**src/rtl/mem_arbiter_if.sv**
```systemverilog
// mem_arbiter_if: I-cache, D-cache and memory-port signals of the memory arbiter
interface mem_arbiter_if #(parameter int ADDR = 32, parameter int DATA = 32);
  logic            ic_req, ic_gnt, ic_rvalid, ic_flush;
  logic [ADDR-1:0] ic_addr;
  logic [DATA-1:0] ic_rdata;
  logic            dc_req, dc_we, dc_wnext, dc_gnt, dc_rvalid;
  logic [ADDR-1:0] dc_addr;
  logic [DATA-1:0] dc_wdata, dc_rdata;
  logic            mem_req, mem_we, mem_ack, mem_rvalid, mem_wready;
  logic [ADDR-1:0] mem_addr;
  logic [DATA-1:0] mem_wdata, mem_rdata;
  modport master (
    input  ic_req, ic_addr, ic_flush, dc_req, dc_we, dc_addr, dc_wdata,
           mem_ack, mem_rvalid, mem_rdata, mem_wready,
    output ic_gnt, ic_rvalid, ic_rdata, dc_wnext, dc_gnt, dc_rvalid, dc_rdata,
           mem_req, mem_we, mem_addr, mem_wdata
  );
  modport slave (
    output ic_req, ic_addr, ic_flush, dc_req, dc_we, dc_addr, dc_wdata,
           mem_ack, mem_rvalid, mem_rdata, mem_wready,
    input  ic_gnt, ic_rvalid, ic_rdata, dc_wnext, dc_gnt, dc_rvalid, dc_rdata,
           mem_req, mem_we, mem_addr, mem_wdata
  );
endinterface

```
**src/rtl/mem_arbiter.sv**
```systemverilog
// mem_arbiter: round-robin burst arbiter sharing one memory port between I-cache and D-cache
module mem_arbiter #(
  parameter int ADDR  = 32,
  parameter int DATA  = 32,
  parameter int BEATS = 4
) (
  input logic           clk,
  input logic           reset,
  mem_arbiter_if.master bus
);
  localparam int CNT = $clog2(BEATS);
  typedef enum logic [2:0] {IDLE, IC_CMD, IC_DATA, DC_CMD, DC_DATA} state_t;
  state_t         state_q, state_d;
  logic [CNT-1:0] cnt_q, cnt_d;
  logic           last_dc_q, last_dc_d, drop_q, drop_d, we_q, we_d;
  logic           beat, last;
  always_comb begin
    state_d   = state_q;
    cnt_d     = cnt_q;
    last_dc_d = last_dc_q;
    drop_d    = drop_q;
    we_d      = we_q;
    beat = (state_q == IC_DATA) ? bus.mem_rvalid :
           (state_q == DC_DATA) ? (we_q ? bus.mem_wready : bus.mem_rvalid) : 1'b0;
    last = beat && (cnt_q == CNT'(BEATS - 1));
    case (state_q)
      IDLE:
        if (bus.ic_req && !bus.ic_flush && (!bus.dc_req || last_dc_q)) begin
          state_d   = IC_CMD;
          last_dc_d = 1'b0;
        end else if (bus.dc_req) begin
          state_d   = DC_CMD;
          last_dc_d = 1'b1;
        end
      IC_CMD:
        if (bus.mem_ack) begin
          state_d = IC_DATA;
          cnt_d   = '0;
          drop_d  = bus.ic_flush;
        end else if (bus.ic_flush) state_d = IDLE;
      IC_DATA: drop_d = drop_q | bus.ic_flush;
      DC_CMD:
        if (bus.mem_ack) begin
          state_d = DC_DATA;
          cnt_d   = '0;
          we_d    = bus.dc_we;
        end
      default: ;
    endcase
    if (beat) cnt_d = cnt_q + 1'b1;
    if (last) begin
      state_d = IDLE;
      cnt_d   = '0;
      drop_d  = 1'b0;
    end
  end
  // last_dc resets high so the I-cache wins the first tie
  always_ff @(posedge clk) begin
    if (reset) begin
      state_q   <= IDLE;
      cnt_q     <= '0;
      last_dc_q <= 1'b1;
      drop_q    <= 1'b0;
      we_q      <= 1'b0;
    end else begin
      state_q   <= state_d;
      cnt_q     <= cnt_d;
      last_dc_q <= last_dc_d;
      drop_q    <= drop_d;
      we_q      <= we_d;
    end
  end
  assign bus.mem_req   = (state_q == IC_CMD) || (state_q == DC_CMD);
  assign bus.mem_we    = (state_q == DC_CMD) && bus.dc_we;
  assign bus.mem_addr  = (state_q == IC_CMD) ? bus.ic_addr : (state_q == DC_CMD) ? bus.dc_addr : '0;
  assign bus.mem_wdata = (state_q == DC_DATA && we_q) ? bus.dc_wdata : '0;
  assign bus.ic_gnt    = (state_q == IC_CMD) && bus.mem_ack;
  assign bus.dc_gnt    = (state_q == DC_CMD) && bus.mem_ack;
  assign bus.ic_rvalid = (state_q == IC_DATA) && bus.mem_rvalid && !drop_q && !bus.ic_flush;
  assign bus.ic_rdata  = (state_q == IC_DATA) ? bus.mem_rdata : '0;
  assign bus.dc_rvalid = (state_q == DC_DATA) && !we_q && bus.mem_rvalid;
  assign bus.dc_rdata  = (state_q == DC_DATA && !we_q) ? bus.mem_rdata : '0;
  assign bus.dc_wnext  = (state_q == DC_DATA) && we_q && bus.mem_wready;
endmodule

```
**src/flat_wrapper.sv**
```systemverilog
// flat-port wrapper written by rule: the top's interface ports become plain ports
module mem_arbiter_flat 
#(
  parameter int ADDR  = 32,
  parameter int DATA  = 32,
  parameter int BEATS = 4
)
  (clk, reset, bus_ic_req, bus_ic_addr, bus_ic_flush, bus_dc_req, bus_dc_we, bus_dc_addr, bus_dc_wdata, bus_mem_ack, bus_mem_rvalid, bus_mem_rdata, bus_mem_wready, bus_ic_gnt, bus_ic_rvalid, bus_ic_rdata, bus_dc_wnext, bus_dc_gnt, bus_dc_rvalid, bus_dc_rdata, bus_mem_req, bus_mem_we, bus_mem_addr, bus_mem_wdata);
  mem_arbiter_if #(.ADDR(ADDR), .DATA(DATA)) bus_i ();
  input logic clk;
  input logic reset;
  input wire logic [$bits(bus_i.ic_req)-1:0] bus_ic_req;
  input wire logic [$bits(bus_i.ic_addr)-1:0] bus_ic_addr;
  input wire logic [$bits(bus_i.ic_flush)-1:0] bus_ic_flush;
  input wire logic [$bits(bus_i.dc_req)-1:0] bus_dc_req;
  input wire logic [$bits(bus_i.dc_we)-1:0] bus_dc_we;
  input wire logic [$bits(bus_i.dc_addr)-1:0] bus_dc_addr;
  input wire logic [$bits(bus_i.dc_wdata)-1:0] bus_dc_wdata;
  input wire logic [$bits(bus_i.mem_ack)-1:0] bus_mem_ack;
  input wire logic [$bits(bus_i.mem_rvalid)-1:0] bus_mem_rvalid;
  input wire logic [$bits(bus_i.mem_rdata)-1:0] bus_mem_rdata;
  input wire logic [$bits(bus_i.mem_wready)-1:0] bus_mem_wready;
  output wire logic [$bits(bus_i.ic_gnt)-1:0] bus_ic_gnt;
  output wire logic [$bits(bus_i.ic_rvalid)-1:0] bus_ic_rvalid;
  output wire logic [$bits(bus_i.ic_rdata)-1:0] bus_ic_rdata;
  output wire logic [$bits(bus_i.dc_wnext)-1:0] bus_dc_wnext;
  output wire logic [$bits(bus_i.dc_gnt)-1:0] bus_dc_gnt;
  output wire logic [$bits(bus_i.dc_rvalid)-1:0] bus_dc_rvalid;
  output wire logic [$bits(bus_i.dc_rdata)-1:0] bus_dc_rdata;
  output wire logic [$bits(bus_i.mem_req)-1:0] bus_mem_req;
  output wire logic [$bits(bus_i.mem_we)-1:0] bus_mem_we;
  output wire logic [$bits(bus_i.mem_addr)-1:0] bus_mem_addr;
  output wire logic [$bits(bus_i.mem_wdata)-1:0] bus_mem_wdata;
  assign bus_i.ic_req = bus_ic_req;
  assign bus_i.ic_addr = bus_ic_addr;
  assign bus_i.ic_flush = bus_ic_flush;
  assign bus_i.dc_req = bus_dc_req;
  assign bus_i.dc_we = bus_dc_we;
  assign bus_i.dc_addr = bus_dc_addr;
  assign bus_i.dc_wdata = bus_dc_wdata;
  assign bus_i.mem_ack = bus_mem_ack;
  assign bus_i.mem_rvalid = bus_mem_rvalid;
  assign bus_i.mem_rdata = bus_mem_rdata;
  assign bus_i.mem_wready = bus_mem_wready;
  assign bus_ic_gnt = bus_i.ic_gnt;
  assign bus_ic_rvalid = bus_i.ic_rvalid;
  assign bus_ic_rdata = bus_i.ic_rdata;
  assign bus_dc_wnext = bus_i.dc_wnext;
  assign bus_dc_gnt = bus_i.dc_gnt;
  assign bus_dc_rvalid = bus_i.dc_rvalid;
  assign bus_dc_rdata = bus_i.dc_rdata;
  assign bus_mem_req = bus_i.mem_req;
  assign bus_mem_we = bus_i.mem_we;
  assign bus_mem_addr = bus_i.mem_addr;
  assign bus_mem_wdata = bus_i.mem_wdata;
  mem_arbiter #(.ADDR(ADDR), .DATA(DATA), .BEATS(BEATS)) u_core (.clk(clk), .reset(reset), .bus(bus_i));
endmodule
```
**config.mk**
```make
export PLATFORM = asap7
export DESIGN_NAME = mem_arbiter_flat
export DESIGN_NICKNAME = d
export VERILOG_FILES = /design/src/rtl/mem_arbiter_if.sv /design/src/rtl/mem_arbiter.sv /design/src/flat_wrapper.sv
export SDC_FILE = /design/constraint.sdc
export NUM_CORES = 1
export LEC_CHECK = 0
export ABC_AREA = 1
export BUFFER_PORTS_ARGS = -buffer_cell BUFx3_ASAP7_75t_R
export CAP_MARGIN = 20
export CELL_PAD_IN_SITES_DETAIL_PLACEMENT = 0
export CELL_PAD_IN_SITES_GLOBAL_PLACEMENT = 1
export CORE_MARGIN = 2
export CORE_UTILIZATION = 20
export CORNER = TC
export CTS_CLUSTER_SIZE = 10
export DETAILED_ROUTE_END_ITERATION = 16
export GPL_ROUTABILITY_DRIVEN = 1
export PLACE_DENSITY = 0.87
export SYNTH_ARGS = -nofsm -noshare
export SYNTH_HDL_FRONTEND = slang
export SYNTH_SLANG_ARGS = --single-unit
```
**constraint.sdc**
```tcl
# times in ps, capacitances in fF
create_clock -name clk -period 240 [get_ports clk]
set_input_delay 12 -clock clk [delete_from_list [all_inputs] [get_ports clk]]
set_output_delay 12 -clock clk [all_outputs]
set_load 1 [all_outputs]
```
**asap7_excerpts/config.mk**
```make
# Some lines of asap7/config.mk
# The design's config.mk overrides what is set with ?=.
export DONT_USE_CELLS          = *x1p*_ASAP7* *xp*_ASAP7*
export DONT_USE_CELLS          += SDF* ICG*
export IO_PLACER_H             ?= M4
export IO_PLACER_V             ?= M5
export PLACE_DENSITY ?= 0.60
export MIN_ROUTING_LAYER       ?= M2
export MIN_CLK_ROUTING_LAYER   ?= M4
export MAX_ROUTING_LAYER       ?= M7
```
**asap7_excerpts/tech.lef**
```lef
# Some lines of asap7/lef/asap7_tech_1x_201209.lef
LAYER M1
  TYPE ROUTING ;
  DIRECTION VERTICAL ;
  PITCH 0.036 ;
  WIDTH 0.018 ;
END M1
LAYER M2
  TYPE ROUTING ;
  DIRECTION HORIZONTAL ;
  WIDTH 0.018 ;
  PITCH 0.045 0.036 ;
END M2
LAYER M3
  TYPE ROUTING ;
  DIRECTION VERTICAL ;
  PITCH 0.036 ;
  WIDTH 0.018 ;
END M3
LAYER M4
  TYPE ROUTING ;
  DIRECTION HORIZONTAL ;
  PITCH 0.048 ;
  WIDTH 0.024 ;
END M4
LAYER M5
  TYPE ROUTING ;
  DIRECTION VERTICAL ;
  PITCH 0.048 ;
  WIDTH 0.024 ;
END M5
LAYER M6
  TYPE ROUTING ;
  DIRECTION HORIZONTAL ;
  PITCH 0.064 ;
  WIDTH 0.032 ;
END M6
LAYER M7
  TYPE ROUTING ;
  DIRECTION VERTICAL ;
  PITCH 0.064 ;
  WIDTH 0.032 ;
  TYPE ROUTING ;
  DIRECTION VERTICAL ;
END M7
# Some lines of asap7/lef/asap7sc7p5t_28_R_1x_220121a.lef
SITE asap7sc7p5t
  CLASS CORE ;
  SIZE 0.054 BY 0.270 ;
END asap7sc7p5t
```
**asap7_excerpts/setRC.tcl**
```tcl
# Some lines of asap7/setRC.tcl
# kohm/um and fF/um, for estimates until the routed wires are extracted.
set_layer_rc -layer M2 -resistance 4.62311E-02 -capacitance 1.84542E-01
set_layer_rc -layer M3 -resistance 3.63251E-02 -capacitance 1.53955E-01
set_layer_rc -layer M4 -resistance 2.03083E-02 -capacitance 1.89434E-01
set_layer_rc -layer M5 -resistance 1.93005E-02 -capacitance 1.71593E-01
set_layer_rc -layer M6 -resistance 1.18619E-02 -capacitance 1.76146E-01
set_layer_rc -layer M7 -resistance 1.25311E-02 -capacitance 1.47030E-01
set_wire_rc -signal -resistance 3.23151E-02 -capacitance 1.73323E-01
set_wire_rc -clock -resistance 5.13971E-02 -capacitance 1.44549E-01
```
**asap7_excerpts/cells.lib**
```liberty
/* Parts of the Liberty data used for synthesis and timing (excerpt, values as in the source). It
   holds, for a selection of cell families, the type with the most total area after synthesis of run
   1. It also covers part of the worst setup path after synthesis of run 1. Some of that path's arcs
   have their delay table, with only the index points near the path's slews and loads. All files
   have the units and conditions of the first. Everything else is left out. */
/* asap7/lib/NLDM/asap7sc7p5t_AO_RVT_TT_nldm_211120.lib.gz */
library (asap7sc7p5t_AO_RVT_TT_nldm_211120) {
  delay_model : table_lookup;
  capacitive_load_unit (1,ff);
  leakage_power_unit : "1pW";
  time_unit : "1ps";
  voltage_unit : "1V";
  nom_temperature : 25;
  nom_voltage : 0.7;
  operating_conditions (PVT_0P7V_25C) {
    process : 1;
    temperature : 25;
    voltage : 0.7;
  }
  cell (AO22x2_ASAP7_75t_R) {
    area : 0.1458;
    leakage_power () {
      value : 189.949;
    }
    pin (Y) {
      direction : output;
      function : "(A1 * A2) + (B1 * B2)";
    }
    pin (A1) {
      direction : input;
      capacitance : 0.510194;
      rise_capacitance : 0.510194;
      fall_capacitance : 0.509148;
    }
    pin (A2) {
      direction : input;
      capacitance : 0.558678;
      rise_capacitance : 0.552116;
      fall_capacitance : 0.558678;
    }
    pin (B1) {
      direction : input;
      capacitance : 0.546109;
      rise_capacitance : 0.546109;
      fall_capacitance : 0.537744;
    }
    pin (B2) {
      direction : input;
      capacitance : 0.584891;
      rise_capacitance : 0.584861;
      fall_capacitance : 0.584891;
    }
  }
}
/* asap7/lib/NLDM/asap7sc7p5t_INVBUF_RVT_TT_nldm_220122.lib.gz */
library (asap7sc7p5t_INVBUF_RVT_TT_nldm_211120) {
  lu_table_template (delay_template_7x7_x1) {
    variable_1 : input_net_transition;
    variable_2 : total_output_net_capacitance;
  }
  cell (BUFx2_ASAP7_75t_R) {
    area : 0.0729;
    pin (Y) {
      direction : output;
      function : "A";
      timing () {
        related_pin : "A";
        timing_sense : positive_unate;
        timing_type : combinational;
        cell_rise (delay_template_7x7_x1) {
          index_1 ("10, 20, 40, 80");
          index_2 ("2.88, 5.76");
          values ( \
            "22.2233, 28.3809", \
            "25.515, 31.5351", \
            "31.04, 37.1229", \
            "38.488, 44.615" \
          );
        }
      }
    }
    pin (A) {
      direction : input;
      capacitance : 0.534279;
      rise_capacitance : 0.534279;
      fall_capacitance : 0.53423;
    }
  }
  cell (INVx1_ASAP7_75t_R) {
    area : 0.04374;
    pin (Y) {
      direction : output;
      function : "!A";
      timing () {
        related_pin : "A";
        timing_sense : negative_unate;
        timing_type : combinational;
        cell_rise (delay_template_7x7_x1) {
          index_1 ("20, 40, 80");
          index_2 ("1.44, 2.88, 5.76, 11.52");
          values ( \
            "15.2686, 21.1646, 32.4575, 55.0418", \
            "20.6986, 28.2361, 39.9619, 62.513", \
            "28.1233, 38.7407, 54.3196, 77.9532" \
          );
        }
      }
    }
    pin (A) {
      direction : input;
      capacitance : 0.619928;
      rise_capacitance : 0.619928;
      fall_capacitance : 0.619647;
    }
  }
}
/* asap7/lib/NLDM/asap7sc7p5t_SEQ_RVT_TT_nldm_220123.lib */
library (asap7sc7p5t_SEQ_RVT_TT_nldm_220123) {
  lu_table_template (delay_template_7x7) {
    variable_1 : input_net_transition;
    variable_2 : total_output_net_capacitance;
  }
  cell (DFFHQNx1_ASAP7_75t_R) {
    area : 0.2916;
    leakage_power () {
      value : 229.737;
    }
    pin (QN) {
      direction : output;
      function : "IQN";
      timing () {
        related_pin : "CLK";
        timing_sense : non_unate;
        timing_type : rising_edge;
        cell_fall (delay_template_7x7) {
          index_1 ("5, 10");
          index_2 ("2.88, 5.76, 11.52");
          values ( \
            "58.9449, 71.3712, 92.0028", \
            "60.6831, 73.1098, 93.7363" \
          );
        }
      }
    }
    pin (CLK) {
      direction : input;
      capacitance : 0.474736;
      rise_capacitance : 0.474467;
      fall_capacitance : 0.474736;
    }
    pin (D) {
      direction : input;
      capacitance : 0.558822;
      rise_capacitance : 0.558822;
      fall_capacitance : 0.555706;
    }
    ff (IQN,IQNN) {
      clocked_on : "CLK";
      next_state : "!D";
    }
  }
}
/* asap7/lib/NLDM/asap7sc7p5t_SIMPLE_RVT_TT_nldm_211120.lib.gz */
library (asap7sc7p5t_SIMPLE_RVT_TT_nldm_211120) {
  lu_table_template (delay_template_7x7_x1) {
    variable_1 : input_net_transition;
    variable_2 : total_output_net_capacitance;
  }
  cell (AND3x1_ASAP7_75t_R) {
    area : 0.08748;
    leakage_power () {
      value : 100.76;
    }
    pin (Y) {
      direction : output;
      function : "(A * B * C)";
      timing () {
        related_pin : "A";
        timing_sense : positive_unate;
        timing_type : combinational;
        cell_rise (delay_template_7x7_x1) {
          index_1 ("20, 40, 80");
          index_2 ("2.88, 5.76");
          values ( \
            "36.242, 48.0587", \
            "41.3084, 53.1461", \
            "47.9587, 60.032" \
          );
        }
      }
    }
    pin (A) {
      direction : input;
      capacitance : 0.589755;
      rise_capacitance : 0.589102;
      fall_capacitance : 0.589755;
    }
    pin (B) {
      direction : input;
      capacitance : 0.553015;
      rise_capacitance : 0.553015;
      fall_capacitance : 0.541101;
    }
    pin (C) {
      direction : input;
      capacitance : 0.55229;
      rise_capacitance : 0.55229;
      fall_capacitance : 0.539277;
    }
  }
}
```
* Word-level counts from Yosys, hierarchy flattened
Cells that the tools add are included.
** Operators by class
- $add $sub $neg :: 1
- Equality and inequality tests :: 9
- Muxes and demuxes :: 21
- Bitwise gates (word level) :: 1
- Reductions and logical operators :: 32
** Operators with widths (count)
- $mux 32 :: 5
- $mux 3 :: 5
- $logic_and 1x1->1 :: 13
- $pmux 3 s3 :: 1
- $reduce_and 2->1 :: 4
- $reduce_bool 2->1 :: 4
- $eq 3x2->1 const B :: 2
- $mux 1 :: 6
- $mux 2 :: 3
- $logic_not 1->1 :: 4
- $ne 2x2->1 const B :: 2
- $reduce_and 4->1 :: 1
- $reduce_or 2->1 :: 2
- $eq 3x1->1 const B :: 1
- $eq 3x3->1 const B :: 1
- $logic_not 3->1 :: 1
- $ne 3x2->1 const B :: 1
- $ne 3x3->1 const B :: 1
- $reduce_bool 3->1 :: 1
- $add 2x1->2 const B :: 1
- $eq 2x2->1 const B :: 1
- $logic_or 1x1->1 :: 2
- $pmux 1 s2 :: 1
- $or 1x1->1 :: 1
** Storage, ports and cells
- Register bits after elaboration :: 8
- Output and inout bits :: 135
- Logic and storage cells :: 69

* Depth between registers and ports, before layout
Gate-level depths: netlist of run 1.
- Depth after elaboration :: 5
- Depth in mapped cells :: 7
- Depth with buffers taken out :: 6

* Least setup slack after synthesis of run 1
Ideal clock, no wire load.
- Kind :: register -> output
- Start :: register u_core.state_q[0]
- End :: output port bus_mem_addr[10]
- Data arrival time :: 202.2 ps
- Data required time :: 228.0 ps
- Path slack :: 25.8 ps
- Cell stages (with the launch flop) :: 5
- Buffers on the path :: 1
- Cells stage by stage :: DFFHQNx1 > INVx1 > AND3x1 > BUFx2 > AO22x2
** Between the ends
- Word-level cells in the longest chain between the ends :: 3
- Elaborated cells on any way between the ends :: 4
** RTL lines
- start, declared :: line mem_arbiter.sv:13 : state_t state_q, state_d;
- start signal, assigned :: line mem_arbiter.sv:66 : state_q <= state_d;
- $eq 3x2->1 :: line mem_arbiter.sv:75 : assign bus.mem_addr = (state_q == IC_CMD) ? bus.ic_addr : (state_q == DC_CMD) ? bus.dc_addr : '0;
- $mux 32 :: line mem_arbiter.sv:75
- $mux 32 (*) :: line mem_arbiter.sv:75
- end, declared :: line flat_wrapper.sv:32 : output wire logic [$bits(bus_i.mem_addr)-1:0] bus_mem_addr;
Mark *: on every way between the ends. The rest lies on a longest branch, timed or not.

* Worst setup path after layout of run 1
- Start :: register u_core.state_q[0]
- End :: output port bus_dc_rdata[3]
** Between the ends
- Word-level cells in the longest chain between the ends :: 3
** RTL lines
- $eq 3x3->1 :: line mem_arbiter.sv:82 : assign bus.dc_rdata = (state_q == DC_DATA && !we_q) ? bus.mem_rdata : '0;
- $logic_and 1x1->1 :: line mem_arbiter.sv:82
- $mux 32 :: line mem_arbiter.sv:82
- end, declared :: line flat_wrapper.sv:29 : output wire logic [$bits(bus_i.dc_rdata)-1:0] bus_dc_rdata;
No other way between the ends.

* Cells and area after synthesis of run 1, for the excerpt's cell types
** Instances and area
- AND3x1 :: count 73, area of all instances 6.386 µm²
- AO22x2 :: count 30, area of all instances 4.374 µm²
- DFFHQNx1 :: count 8, area of all instances 2.333 µm²
- BUFx2 :: count 19, area of all instances 1.385 µm²
- INVx1 :: count 11, area of all instances 0.481 µm²
- other types (21) :: count 85, area of all instances 8.806 µm²
- total :: count 226, area of all instances 23.765 µm²

* Cell delays on the worst setup path before layout of run 1
Ideal clock, no wire load.
** Launch
- Kind :: register -> output
- Clock arrival at the launching flip-flop :: 0.0 ps
** Arc by arc
- DFFHQNx1 :: timing arc CLK->QN, transitions rise->fall, slew at the input 0.0 ps, output load 5.35 fF, arc delay 67.9 ps, output arrival 67.9 ps
- INVx1 :: timing arc A->Y, transitions fall->rise, slew at the input 50.6 ps, output load 2.97 fF, arc delay 31.4 ps, output arrival 99.3 ps
- AND3x1 :: timing arc A->Y, transitions rise->rise, slew at the input 37.5 ps, output load 3.34 fF, arc delay 42.6 ps, output arrival 141.9 ps
- BUFx2 :: timing arc A->Y, transitions rise->rise, slew at the input 35.1 ps, output load 5.10 fF, arc delay 34.4 ps, output arrival 176.2 ps
- AO22x2 :: timing arc A1->Y, transitions rise->rise, slew at the input 26.6 ps, output load 1.00 fF, arc delay 26.0 ps, output arrival 202.2 ps
** End of the path
- Data arrival time :: 202.2 ps
- Data required time :: 228.0 ps
- Path slack :: 25.8 ps

==> results of run 1 <==
per-stage QoR:
step | cells | worst slack, ps | cell area [um^2] | power, W | hold slack, ps
6_report | 596 | -19.63 | 58.12 | 0.0004621 | 4.901
5_1_grt | 596 | -28.68 | 58.12 | 0.0004805 | 5.886
4_1_cts | 589 | -18.11 | 56.91 | 0.0004569 | 3.918
3_5_place_dp | 562 | 7.399 | 48.77 | 0.0003329 | 39.35
3_3_place_gp | 562 | 10.27 | 48.77 | 0.0003309 | 39.18
2_1_floorplan | 226 | 25.79 | 23.77 | 0.0001927 | 22.84
state kept, by name, summed over array words and instances, names as in the netlist:
signal	cells
u_core.cnt_q	2
u_core.we_q	1
u_core.state_q	3
u_core.drop_q	1
u_core.last_dc_q	1
synthesized netlist by cell type:
cell type,number
AND3x4_ASAP7_75t_R,1
BUFx6f_ASAP7_75t_R,3
NOR3x1_ASAP7_75t_R,1
INVx1_ASAP7_75t_R,11
DFFHQNx1_ASAP7_75t_R,8
AOI22x1_ASAP7_75t_R,1
AO21x1_ASAP7_75t_R,5
INVx5_ASAP7_75t_R,1
NAND2x1_ASAP7_75t_R,7
AO22x2_ASAP7_75t_R,30
OA21x2_ASAP7_75t_R,2
OAI21x1_ASAP7_75t_R,6
AOI211x1_ASAP7_75t_R,1
BUFx4f_ASAP7_75t_R,2
AOI21x1_ASAP7_75t_R,5
OR3x1_ASAP7_75t_R,1
AO22x1_ASAP7_75t_R,2
NOR2x2_ASAP7_75t_R,2
BUFx3_ASAP7_75t_R,1
BUFx12f_ASAP7_75t_R,1
AND3x1_ASAP7_75t_R,73
BUFx2_ASAP7_75t_R,19
NOR2x1_ASAP7_75t_R,6
AND2x2_ASAP7_75t_R,34
NAND2x2_ASAP7_75t_R,1
OR2x2_ASAP7_75t_R,2
layout make-up:
class	count	area (um^2)	share of cell area, %
Clock buffer	3	0.3062	0.5268
Sequential cell	8	2.347	4.039
Multi-Input combinational cell	180	20.94	36.03
Tap cell	78	2.274	3.914
Timing Repair Buffer	315	31.65	54.47
Inverter	12	0.5978	1.029
power breakdown:
group	total [W]	switching, W	internal (W)
Clock	0.0000356	0.0000133	0.0000223
Combinational	0.000373	0.000140	0.000233
Sequential	0.0000533	0.00000510	0.0000482
Total	0.000462	0.000158	0.000304
critical path, delay by kind of cell, from the launching register on:
kind	cells	cell delay, ps
DFF	1	76
and+or+nand+nor	3	56
buffers and inverters	3	65
repair_timing:
item / CTS / global route
hold endpoints to repair: 1 / 0
setup endpoints to repair: 132 / 135
cloned: 11 / 4
pin swaps: 6 / 2
resized for setup: 112 / 14
setup buffers: 13 / 3
hold buffers: 1 / 0
per-layer routing:
layer,global-route usage [%],routed length [um]
M5,5.998,211
M7,0,0
M2,12.63,459
M4,6.565,238
M6,0,0
M3,13.22,610
kinds of logic after synthesis:
| family | after synthesis | synth area share [%] |
|---|---|---|
| flip-flops | 8 | 9.816 |
| AND/OR/NAND/NOR | 128 | 48.65 |
| buffers and inverters | 38 | 12.58 |
| AO/OA/AOI/OAI | 52 | 28.96 |
worst paths after layout:
path	from	to	slack, ps	cells past startpoint
worst max-delay path	u_core.state_q[0]	bus_dc_rdata[3]	-20	6
worst min-delay path	bus_ic_flush	u_core.drop_q	5	4
worst max register to register	u_core.state_q[2]	u_core.state_q[1]	11	9
worst min register to register	u_core.last_dc_q	u_core.last_dc_q	70	2
==> impl_metrics.prom, run 1 <==
# TYPE chip_impl_metric gauge
chip_impl_info{name="status",value="finished with violations"} 1
chip_impl_info{name="violations",value="negative setup slack"} 1
chip_impl_metric{name="grt_overflow",unit=""} 0
chip_impl_metric{name="slew_viol_final",unit=""} 0
chip_impl_metric{name="die_area",unit="um^2"} 222.0
chip_impl_metric{name="synth-seq-area-share",unit="%"} 9.816
chip_impl_metric{name="relSlewSlack",unit="%"} 76.62
chip_impl_metric{name="post-route-worst-setup-slack",unit="ps"} -19.63
chip_impl_metric{name="io_buffer_count",unit=""} 271
chip_impl_metric{name="grt_max_degree",unit=""} 23
chip_impl_metric{name="grt.total_usage",unit="%"} 7.663
chip_impl_metric{name="io_pins",unit=""} 272
chip_impl_metric{name="design.core.area",unit="um^2"} 113.7
chip_impl_metric{name="synth_area_per_cell",unit="um^2"} 0.1052
chip_impl_metric{name="detail_route.wl_per_cell",unit="um"} 2.550
chip_impl_metric{name="timing.setup.tns",unit="ps"} -1928
chip_impl_info{name="mostFrequentLayoutCells",value="BUFx3_ASAP7_75t_R, AND3x1_ASAP7_75t_R, BUFx6f_ASAP7_75t_R"} 1
chip_impl_metric{name="number_of_detailed_route_iterations_in_the_first_pass",unit=""} 2
chip_impl_metric{name="final_nets",unit=""} 657
chip_impl_metric{name="period_share",unit="%"} 108.2
chip_impl_metric{name="yosys_reg_bits",unit=""} 8
chip_impl_metric{name="gp_congestion",unit=""} 0.5751
chip_impl_metric{name="drt_wl_total",unit="um"} 1520
chip_impl_metric{name="starting_density_of_the_core",unit="%"} 20.90
chip_impl_metric{name="hold_viol",unit=""} 0
chip_impl_metric{name="synth_largest_type_area_fraction",unit="%"} 26.87
chip_impl_info{name="layout_commonest_cell",value="BUFx3_ASAP7_75t_R"} 1
chip_impl_info{name="yosysTopAreaCell",value="AND3x1_ASAP7_75t_R"} 1
chip_impl_metric{name="clockBufferDepth",unit=""} 2
chip_impl_metric{name="viasPerCell",unit=""} 6.050
chip_impl_metric{name="dieWidth",unit="um"} 14.90
chip_impl_metric{name="critical_path_peak_fanout",unit=""} 11
chip_impl_metric{name="tritoncts.num_buffers",unit=""} 3
chip_impl_metric{name="vias",unit=""} 3606
chip_impl_metric{name="clk_pin_slew",unit="ps"} 12
chip_impl_metric{name="cap_violations",unit=""} 0
chip_impl_metric{name="die_height",unit="um"} 14.90
chip_impl_metric{name="post_route_cells_drive_above_1_share",unit="%"} 77.41
chip_impl_metric{name="timing.final.crit_period",unit="ps"} 259.6
chip_impl_metric{name="pin_slew_with_the_least_headroom_to_its_limit",unit="ps"} 74.82
chip_impl_info{name="path_class",value="reg2out"} 1
chip_impl_info{name="ys_top_cells_by_area",value="AND3x1_ASAP7_75t_R, AO22x2_ASAP7_75t_R, AND2x2_ASAP7_75t_R"} 1
chip_impl_metric{name="synthesis.yosys.warnings",unit=""} 1
chip_impl_metric{name="pwr_density_cell",unit="nW/um^2"} 7952
chip_impl_metric{name="place.detailed.hpwl",unit="um"} 1230
chip_impl_metric{name="worst_clock_skew",unit="ps"} 1.555
chip_impl_metric{name="postLayoutCoreUtil",unit="%"} 51.10
chip_impl_metric{name="crit_arrival",unit="ps"} 248
chip_impl_info{name="critPathSlowestCell",value="DFFHQNx2_ASAP7_75t_R"} 1
chip_impl_metric{name="clock_sinks",unit=""} 8
chip_impl_metric{name="fill_cells",unit=""} 552
chip_impl_metric{name="cp_slowest_stage_delay",unit="ps"} 76
chip_impl_metric{name="setup-violations-final",unit=""} 130
chip_impl_metric{name="drt.antenna.violating_nets",unit=""} 0
chip_impl_info{name="cp-end-kind",value="primary output"} 1
chip_impl_metric{name="first_global_vias",unit=""} 3548
chip_impl_info{name="rsz0062_at_grt",value="yes"} 1
chip_impl_metric{name="data_required_time_of_the_critical_path",unit="ps"} 228
chip_impl_metric{name="post_synth_instance_area",unit="um^2"} 23.77
chip_impl_info{name="cp_cell_sequence",value="NAND2x2 > NOR2x2 > BUFx12f > BUFx12f > AND3x1 > BUFx3"} 1
chip_impl_info{name="timing.critical_path.from_type",value="flip-flop"} 1
chip_impl_metric{name="worst_skew_pair.late_latency",unit="ps"} 46
chip_impl_info{name="worst_path_most_repeated_cell",value="BUFx12f_ASAP7_75t_R"} 1
chip_impl_metric{name="max_freq",unit="MHz"} 3852
chip_impl_metric{name="synth_fp_nets",unit=""} 363
chip_impl_info{name="hp-class",value="in2reg"} 1
chip_impl_info{name="tritoncts",value="built"} 1
chip_impl_metric{name="postSynthCellCount",unit=""} 226
chip_impl_metric{name="area_delta_synth_final",unit="%"} 144.5
chip_impl_metric{name="global_route_wire_length_before_repair",unit="um"} 2168
chip_impl_metric{name="synth_cell_types",unit=""} 26
chip_impl_info{name="clock-root-buffer",value="BUFx4_ASAP7_75t_R"} 1
chip_impl_metric{name="cts_max_level",unit=""} 1
chip_impl_metric{name="antennaDiodeCount",unit=""} 0
chip_impl_metric{name="post-route-drc-count",unit=""} 0
chip_impl_metric{name="power_leakage",unit="nW"} 83.51
chip_impl_metric{name="vdd_ir_drop_max",unit="uV"} 3292
chip_impl_metric{name="row_count",unit=""} 39
chip_impl_metric{name="drt_first_iter_violations",unit=""} 73
No activity file was read; power rests on OpenSTA's default activity.
==> run 2, diff against run 1 <==
==> constraint.sdc (replaced) <==
# times in ps, capacitances in fF
create_clock -name clk -period 240 [get_ports clk]
set_input_delay 36 -clock clk [delete_from_list [all_inputs] [get_ports clk]]
set_output_delay 36 -clock clk [all_outputs]
set_load 1 [all_outputs]
==> run 2 against run 1 <==
  * The flow still finishes with violations (negative setup slack)
  * Total power decreased by 4.3%
  * Non-clock buffer count decreased by 3
  * Via count decreased by 2.4%
  * Critical path type unchanged
  * Critical endpoint is now bus_mem_wdata[19]
==> impl_metrics.prom, run 2 (same netlist as run 1, synthesis figures left out) <==
# TYPE chip_impl_metric gauge
chip_impl_metric{name="hold_viol",unit=""} 0
chip_impl_metric{name="area_delta_synth_final",unit="%"} 131.7
chip_impl_metric{name="pin_slew_with_the_least_headroom_to_its_limit",unit="ps"} 75.54
chip_impl_metric{name="p_sw_share",unit="%"} 34.49
chip_impl_info{name="mostFrequentLayoutCells",value="BUFx3_ASAP7_75t_R, AND3x1_ASAP7_75t_R, BUFx6f_ASAP7_75t_R"} 1
chip_impl_metric{name="cap_violations",unit=""} 0
chip_impl_info{name="top_register",value="u_core.state_q"} 1
chip_impl_metric{name="setup-violations-final",unit=""} 141
chip_impl_metric{name="reg2reg_depth",unit=""} 9
chip_impl_info{name="hp-class",value="in2reg"} 1
chip_impl_metric{name="gp_congestion",unit=""} 0.5582
chip_impl_metric{name="viasPerCell",unit=""} 5.938
chip_impl_metric{name="pwr_density_cell",unit="nW/um^2"} 8029
chip_impl_metric{name="power_leakage",unit="nW"} 75.01
chip_impl_metric{name="critical_path_peak_fanout",unit=""} 40
chip_impl_metric{name="global_route_wire_length_before_repair",unit="um"} 2152
chip_impl_metric{name="post-route-worst-setup-slack",unit="ps"} -45.30
chip_impl_metric{name="place.detailed.hpwl",unit="um"} 1250
chip_impl_metric{name="worst_skew_pair.late_latency",unit="ps"} 46
chip_impl_info{name="path_class",value="reg2out"} 1
chip_impl_metric{name="net-switching-power",unit="W"} 0.0001525
chip_impl_info{name="violations",value="negative setup slack"} 1
chip_impl_metric{name="fill_cells",unit=""} 591
chip_impl_metric{name="grt_overflow",unit=""} 0
chip_impl_info{name="timing.critical_path.from_type",value="flip-flop"} 1
chip_impl_metric{name="final_cells",unit=""} 593
chip_impl_metric{name="die_area",unit="um^2"} 222.0
chip_impl_metric{name="detail_route.wl_per_cell",unit="um"} 2.501
chip_impl_metric{name="design.core.area",unit="um^2"} 113.7
chip_impl_metric{name="clk_pin_slew",unit="ps"} 13
chip_impl_info{name="cp-end-kind",value="primary output"} 1
chip_impl_metric{name="drt_first_iter_violations",unit=""} 79
chip_impl_info{name="status",value="finished with violations"} 1
chip_impl_metric{name="number_of_detailed_route_iterations_in_the_first_pass",unit=""} 4
chip_impl_metric{name="data_required_time_of_the_critical_path",unit="ps"} 204
chip_impl_info{name="top_regs",value="u_core.state_q x3, u_core.cnt_q x2"} 1
chip_impl_metric{name="starting_density_of_the_core",unit="%"} 20.90
chip_impl_info{name="clock-root-buffer",value="BUFx4_ASAP7_75t_R"} 1
chip_impl_metric{name="antennaDiodeCount",unit=""} 0
chip_impl_metric{name="post_route_cells_drive_above_1_share",unit="%"} 77.09
chip_impl_metric{name="slew_viol_final",unit=""} 0
chip_impl_metric{name="clock_power_share",unit="%"} 8.1
chip_impl_metric{name="vias",unit=""} 3521
chip_impl_metric{name="p_int",unit="W"} 0.0002895
chip_impl_metric{name="combPwrFrac",unit="%"} 80.1
chip_impl_metric{name="hold_buffers",unit=""} 0
chip_impl_metric{name="worst_clock_skew",unit="ps"} 1.157
chip_impl_info{name="tritoncts",value="built"} 1
chip_impl_metric{name="clockBufferDepth",unit=""} 2
chip_impl_metric{name="cts_max_level",unit=""} 1
chip_impl_metric{name="drt.antenna.violating_nets",unit=""} 0
chip_impl_metric{name="max_freq",unit="MHz"} 3505
chip_impl_metric{name="period_share",unit="%"} 118.9
chip_impl_metric{name="first_global_vias",unit=""} 3644
chip_impl_metric{name="seq_power_share",unit="%"} 11.9
chip_impl_metric{name="largest_reg_flops",unit=""} 3
chip_impl_metric{name="io_buffer_count",unit=""} 271
chip_impl_metric{name="grt.total_usage",unit="%"} 7.574
chip_impl_metric{name="post_placement_cell_count",unit=""} 566
chip_impl_metric{name="post-route-drc-count",unit=""} 0
chip_impl_metric{name="postLayoutCoreUtil",unit="%"} 48.41
chip_impl_metric{name="io_pins",unit=""} 272
chip_impl_metric{name="die_height",unit="um"} 14.90
chip_impl_metric{name="drt_wl_total",unit="um"} 1483
chip_impl_metric{name="clock_sinks",unit=""} 8
chip_impl_metric{name="row_count",unit=""} 39
chip_impl_metric{name="timing.hold.worst_path_depth",unit=""} 2
chip_impl_metric{name="vdd_ir_drop_max",unit="uV"} 3488
chip_impl_metric{name="final_nets",unit=""} 654
chip_impl_metric{name="grt_max_degree",unit=""} 41
chip_impl_metric{name="timing.final.crit_period",unit="ps"} 285.3
chip_impl_metric{name="dieWidth",unit="um"} 14.90
chip_impl_info{name="rsz0062_at_grt",value="yes"} 1
chip_impl_metric{name="relSlewSlack",unit="%"} 76.39
chip_impl_info{name="layout_commonest_cell",value="BUFx3_ASAP7_75t_R"} 1
chip_impl_metric{name="tritoncts.num_buffers",unit=""} 3
chip_impl_metric{name="crit_arrival",unit="ps"} 249
==> run 2: cell types whose count changed in the layout (fill, tap and decap cells not counted), sizes merged <==
| cell | before | now |
|---|---|---|
| BUF | 318 | 315 |
==> run 2: final cells by class <==
cell class | instances | area (um^2) | area share (%)
Clock buffer | 3 | 0.3062 | 0.5561
Inverter | 12 | 0.5978 | 1.086
Multi-Input combinational cell | 180 | 19.93 | 36.20
Sequential cell | 8 | 2.347 | 4.264
Tap cell | 78 | 2.274 | 4.131
Timing Repair Buffer | 312 | 29.60 | 53.76
==> run 2: power groups by stage <==
stage | registers, W | logic, W | clock network [W]
after floorplan | 0.0000531 | 0.000140 | 0
after global placement | 0.0000550 | 0.000281 | 0
after detailed placement | 0.0000551 | 0.000282 | 0
after CTS | 0.0000523 | 0.000350 | 0.0000356
after global routing | 0.0000528 | 0.000370 | 0.0000374
final | 0.0000524 | 0.000354 | 0.0000357
==> run 2: final timing paths <==
check / start / to / slack, ps
setup / recovery: u_core.state_q[2] / bus_mem_wdata[19] / -45
hold / removal: bus_dc_we / u_core.we_q / 14
setup reg to reg: u_core.state_q[0] / u_core.state_q[2] / -24
hold reg to reg: u_core.last_dc_q / u_core.last_dc_q / 71
==> run 2: stage by stage <==
step | setup WS [ps] | setup TNS [ps] | hold WS [ps] | total power, W | instance area, um^2
2_1_floorplan | 1.793 | 0 | 46.84 | 0.0001927 | 23.77
3_3_place_gp | 2.860 | 0 | 63.34 | 0.0003355 | 49.06
3_5_place_dp | 0.8259 | 0 | 63.80 | 0.0003371 | 49.06
4_1_cts | -39.34 | -4895 | 14.28 | 0.0004376 | 54.03
5_1_grt | -50.09 | -6246 | 13.35 | 0.0004605 | 55.05
6_report | -45.30 | -5185 | 14.15 | 0.0004420 | 55.05
==> run 2: worst max-delay path, stage by stage, from the launching register on <==
cell                  delay (ps)
DFFHQNx2_ASAP7_75t_R          71
BUFx6f_ASAP7_75t_R            27
NOR2x2_ASAP7_75t_R            17
BUFx12f_ASAP7_75t_R           26
AND3x1_ASAP7_75t_R            32
BUFx3_ASAP7_75t_R             19
==> run 2: what timing repair did <==
item                                    in CTS  in global routing
gates resized for setup                     59                 23
pin swaps                                   13                 23
cloned                                       4                  2
endpoints found under the setup margin     135                141
setup buffers                               18                  4
==> run 2: layer usage <==
layer	global-route usage, %	vias to the layer above	wire length (um)
M1	-	1379	-
M2	12.14	1655	431
M3	13.73	331	622
M4	6.461	156	238
M5	5.444	0	191
M6	0	0	0
M7	0	-	0
==> run 3, diff against run 2 <==
--- a/config.mk
+++ b/config.mk
@@ -6,7 +6,7 @@
 export NUM_CORES = 1
 export LEC_CHECK = 0
 export ABC_AREA = 1
-export BUFFER_PORTS_ARGS = -buffer_cell BUFx3_ASAP7_75t_R
+export BUFFER_PORTS_ARGS = -buffer_cell BUFx2_ASAP7_75t_R
 export CAP_MARGIN = 20
 export CELL_PAD_IN_SITES_DETAIL_PLACEMENT = 0
 export CELL_PAD_IN_SITES_GLOBAL_PLACEMENT = 1
@@ -17,6 +17,7 @@
 export DETAILED_ROUTE_END_ITERATION = 16
 export GPL_ROUTABILITY_DRIVEN = 1
 export PLACE_DENSITY = 0.87
+export SETUP_SLACK_MARGIN = 10.0
 export SYNTH_ARGS = -nofsm -noshare
 export SYNTH_HDL_FRONTEND = slang
 export SYNTH_SLANG_ARGS = --single-unit
==> run 3 against run 2 <==
  * The run still ends with negative setup slack unresolved
  * Global-route usage up 0.13 points
  * Routed wire length up 2.8%
  * Clock skew up 0.37 ps
  * Critical path type unchanged
  * Largest power group unchanged
==> impl_metrics.prom, run 3 (same netlist as run 1, synthesis figures left out) <==
# TYPE chip_impl_metric gauge
chip_impl_metric{name="slew_viol_final",unit=""} 0
chip_impl_metric{name="grt_overflow",unit=""} 0
chip_impl_metric{name="post_route_cells_drive_above_1_share",unit="%"} 76.76
chip_impl_metric{name="vias",unit=""} 3589
chip_impl_metric{name="drt.antenna.violating_nets",unit=""} 0
chip_impl_metric{name="p_sw_share",unit="%"} 35.63
chip_impl_metric{name="max_freq",unit="MHz"} 3517
chip_impl_metric{name="seq_power_share",unit="%"} 11.6
chip_impl_metric{name="post_placement_cell_count",unit=""} 565
chip_impl_metric{name="die_height",unit="um"} 14.90
chip_impl_info{name="path_class",value="reg2out"} 1
chip_impl_metric{name="clockBufferDepth",unit=""} 2
chip_impl_metric{name="io_buffer_count",unit=""} 271
chip_impl_metric{name="worst_skew_pair.late_latency",unit="ps"} 47
chip_impl_metric{name="power_leakage",unit="nW"} 72.17
chip_impl_metric{name="data_required_time_of_the_critical_path",unit="ps"} 204
chip_impl_metric{name="design.core.area",unit="um^2"} 113.7
chip_impl_metric{name="combPwrFrac",unit="%"} 79.4
chip_impl_info{name="rsz0062_at_grt",value="yes"} 1
chip_impl_metric{name="sequential_cell_area",unit="um^2"} 2.347
chip_impl_metric{name="hold_buffers",unit=""} 0
chip_impl_metric{name="tritoncts.num_buffers",unit=""} 3
chip_impl_metric{name="setup-violations-final",unit=""} 141
chip_impl_metric{name="p_int",unit="W"} 0.0002904
chip_impl_metric{name="detail_route.wl_per_cell",unit="um"} 2.585
chip_impl_metric{name="starting_density_of_the_core",unit="%"} 20.90
chip_impl_metric{name="dpl_worst_slack",unit="ps"} 3.488
chip_impl_info{name="cp_cell_sequence",value="BUFx3 > NAND2x2 > NOR2x2 > BUFx12f > AND3x1 > BUFx3"} 1
chip_impl_metric{name="place.detailed.hpwl",unit="um"} 1281
chip_impl_metric{name="area_delta_synth_final",unit="%"} 128.6
chip_impl_metric{name="drt_first_iter_violations",unit=""} 140
chip_impl_metric{name="postLayoutCoreUtil",unit="%"} 47.77
chip_impl_metric{name="final_cells",unit=""} 590
chip_impl_metric{name="die_area",unit="um^2"} 222.0
chip_impl_metric{name="clk_pin_slew",unit="ps"} 13
chip_impl_metric{name="vdd_ir_drop_max",unit="uV"} 2836
chip_impl_metric{name="relSlewSlack",unit="%"} 77.90
chip_impl_info{name="tritoncts",value="built"} 1
chip_impl_metric{name="power_total",unit="W"} 0.0004513
chip_impl_metric{name="crit_arrival",unit="ps"} 248
chip_impl_metric{name="final_nets",unit=""} 650
chip_impl_metric{name="net-switching-power",unit="W"} 0.0001608
chip_impl_info{name="status",value="finished with violations"} 1
chip_impl_metric{name="antennaDiodeCount",unit=""} 0
chip_impl_info{name="mostFrequentLayoutCells",value="BUFx2_ASAP7_75t_R, AND3x1_ASAP7_75t_R, BUFx6f_ASAP7_75t_R"} 1
chip_impl_metric{name="grt.total_usage",unit="%"} 7.700
chip_impl_metric{name="row_count",unit=""} 39
chip_impl_metric{name="gp_congestion",unit=""} 0.5567
chip_impl_metric{name="critical_path_peak_fanout",unit=""} 35
chip_impl_metric{name="pin_slew_with_the_least_headroom_to_its_limit",unit="ps"} 70.72
chip_impl_metric{name="period_share",unit="%"} 118.5
chip_impl_info{name="critPathSlowestCell",value="DFFHQNx2_ASAP7_75t_R"} 1
chip_impl_metric{name="io_pins",unit=""} 272
chip_impl_metric{name="drt_wl_total",unit="um"} 1525
chip_impl_metric{name="worst_clock_skew",unit="ps"} 1.527
chip_impl_metric{name="pwr_density_cell",unit="nW/um^2"} 8307
chip_impl_info{name="hp-class",value="in2reg"} 1
chip_impl_info{name="timing.critical_path.from_type",value="flip-flop"} 1
chip_impl_info{name="cp-end-kind",value="primary output"} 1
chip_impl_metric{name="dieWidth",unit="um"} 14.90
chip_impl_info{name="top_regs",value="u_core.state_q x3, u_core.cnt_q x2"} 1
chip_impl_metric{name="number_of_detailed_route_iterations_in_the_first_pass",unit=""} 4
chip_impl_metric{name="global_route_wire_length_before_repair",unit="um"} 2196
chip_impl_metric{name="cts_max_level",unit=""} 1
chip_impl_info{name="top_register",value="u_core.state_q"} 1
chip_impl_info{name="worst_path_most_repeated_cell",value="BUFx3_ASAP7_75t_R"} 1
chip_impl_metric{name="cp_slowest_stage_delay",unit="ps"} 67
chip_impl_metric{name="post-route-drc-count",unit=""} 0
chip_impl_metric{name="timing.final.crit_period",unit="ps"} 284.3
chip_impl_metric{name="multi_input_area",unit="um^2"} 20.91
chip_impl_metric{name="largest_reg_flops",unit=""} 3
chip_impl_metric{name="viasPerCell",unit=""} 6.083
chip_impl_metric{name="first_global_vias",unit=""} 3676
chip_impl_metric{name="hold_viol",unit=""} 0
chip_impl_metric{name="clock_sinks",unit=""} 8
chip_impl_metric{name="fill_cells",unit=""} 612
chip_impl_info{name="layout_commonest_cell",value="BUFx2_ASAP7_75t_R"} 1
chip_impl_info{name="clock-root-buffer",value="BUFx4_ASAP7_75t_R"} 1
chip_impl_metric{name="cap_violations",unit=""} 0
chip_impl_metric{name="post-route-worst-setup-slack",unit="ps"} -44.33
chip_impl_info{name="violations",value="negative setup slack"} 1
chip_impl_metric{name="clock_power_share",unit="%"} 9.1
chip_impl_metric{name="grt_max_degree",unit=""} 36
-- run 3: power groups by stage --
stage / Clock, W / Sequential [W] / Combinational [W]
after floorplan: 0 / 0.0000536 / 0.000140
after global routing: 0.0000431 / 0.0000524 / 0.000374
after global placement: 0 / 0.0000544 / 0.000252
final: 0.0000410 / 0.0000522 / 0.000358
after detailed placement: 0 / 0.0000544 / 0.000253
after CTS: 0.0000412 / 0.0000520 / 0.000337
-- run 3: worst paths after layout --
| check | from | to | slack (ps) | depth (start not counted) |
|---|---|---|---|---|
| max | u_core.state_q[0] | bus_mem_wdata[29] | -44 | 6 |
| min | bus_dc_we | u_core.we_q | 17 | 2 |
| max reg2reg | u_core.state_q[0] | u_core.cnt_q[0] | -17 | 8 |
| min reg2reg | u_core.last_dc_q | u_core.last_dc_q | 71 | 2 |
-- run 3: repair_timing --
item                                   4_1_cts  5_1_grt
setup buffers                               15        3
gates cloned                                 6        0
setup endpoints to repair                  136      143
gates resized for setup                    133       51
pin swaps                                   21       26
endpoints found under the hold margin        0        0
-- run 3: per-stage QoR --
stage / cell area, um^2 / hold WS [ps] / TNS (ps)
after floorplan: 23.79 / 46.84 / 0
after global placement: 45.40 / 66.07 / 0
after detailed placement: 45.40 / 66.54 / 0
after CTS: 52.09 / 16.50 / -5153
after global routing: 54.33 / 16.05 / -6237
final: 54.33 / 16.74 / -5294
-- run 3: layout make-up --
cell class | instances | area share [%]
tap | 78 | 4.187
multi-input combinational | 180 | 38.49
timing repair buffer | 308 | 51.21
clock buffer | 4 | 0.6978
inverter | 12 | 1.100
sequential | 8 | 4.321
-- run 3: routing by layer --
layer / up-vias / part of all wire [%] / routed length, um / global-route usage (%)
M5: 0 / 16 / 246 / 7.015
M7: - / 0 / 0 / 0
M4: 186 / 12 / 190 / 4.854
M2: 1685 / 29 / 443 / 12.81
M3: 346 / 42 / 644 / 13.76
M6: 0 / 0 / 0 / 0
M1: 1372 / - / - / -
-- run 3: worst max-delay path: cells and delay by family, from the launching register on --
kind,cells,cell delay (ps)
buffers and inverters,3,72
DFF,1,67
and+or+nand+nor,3,56
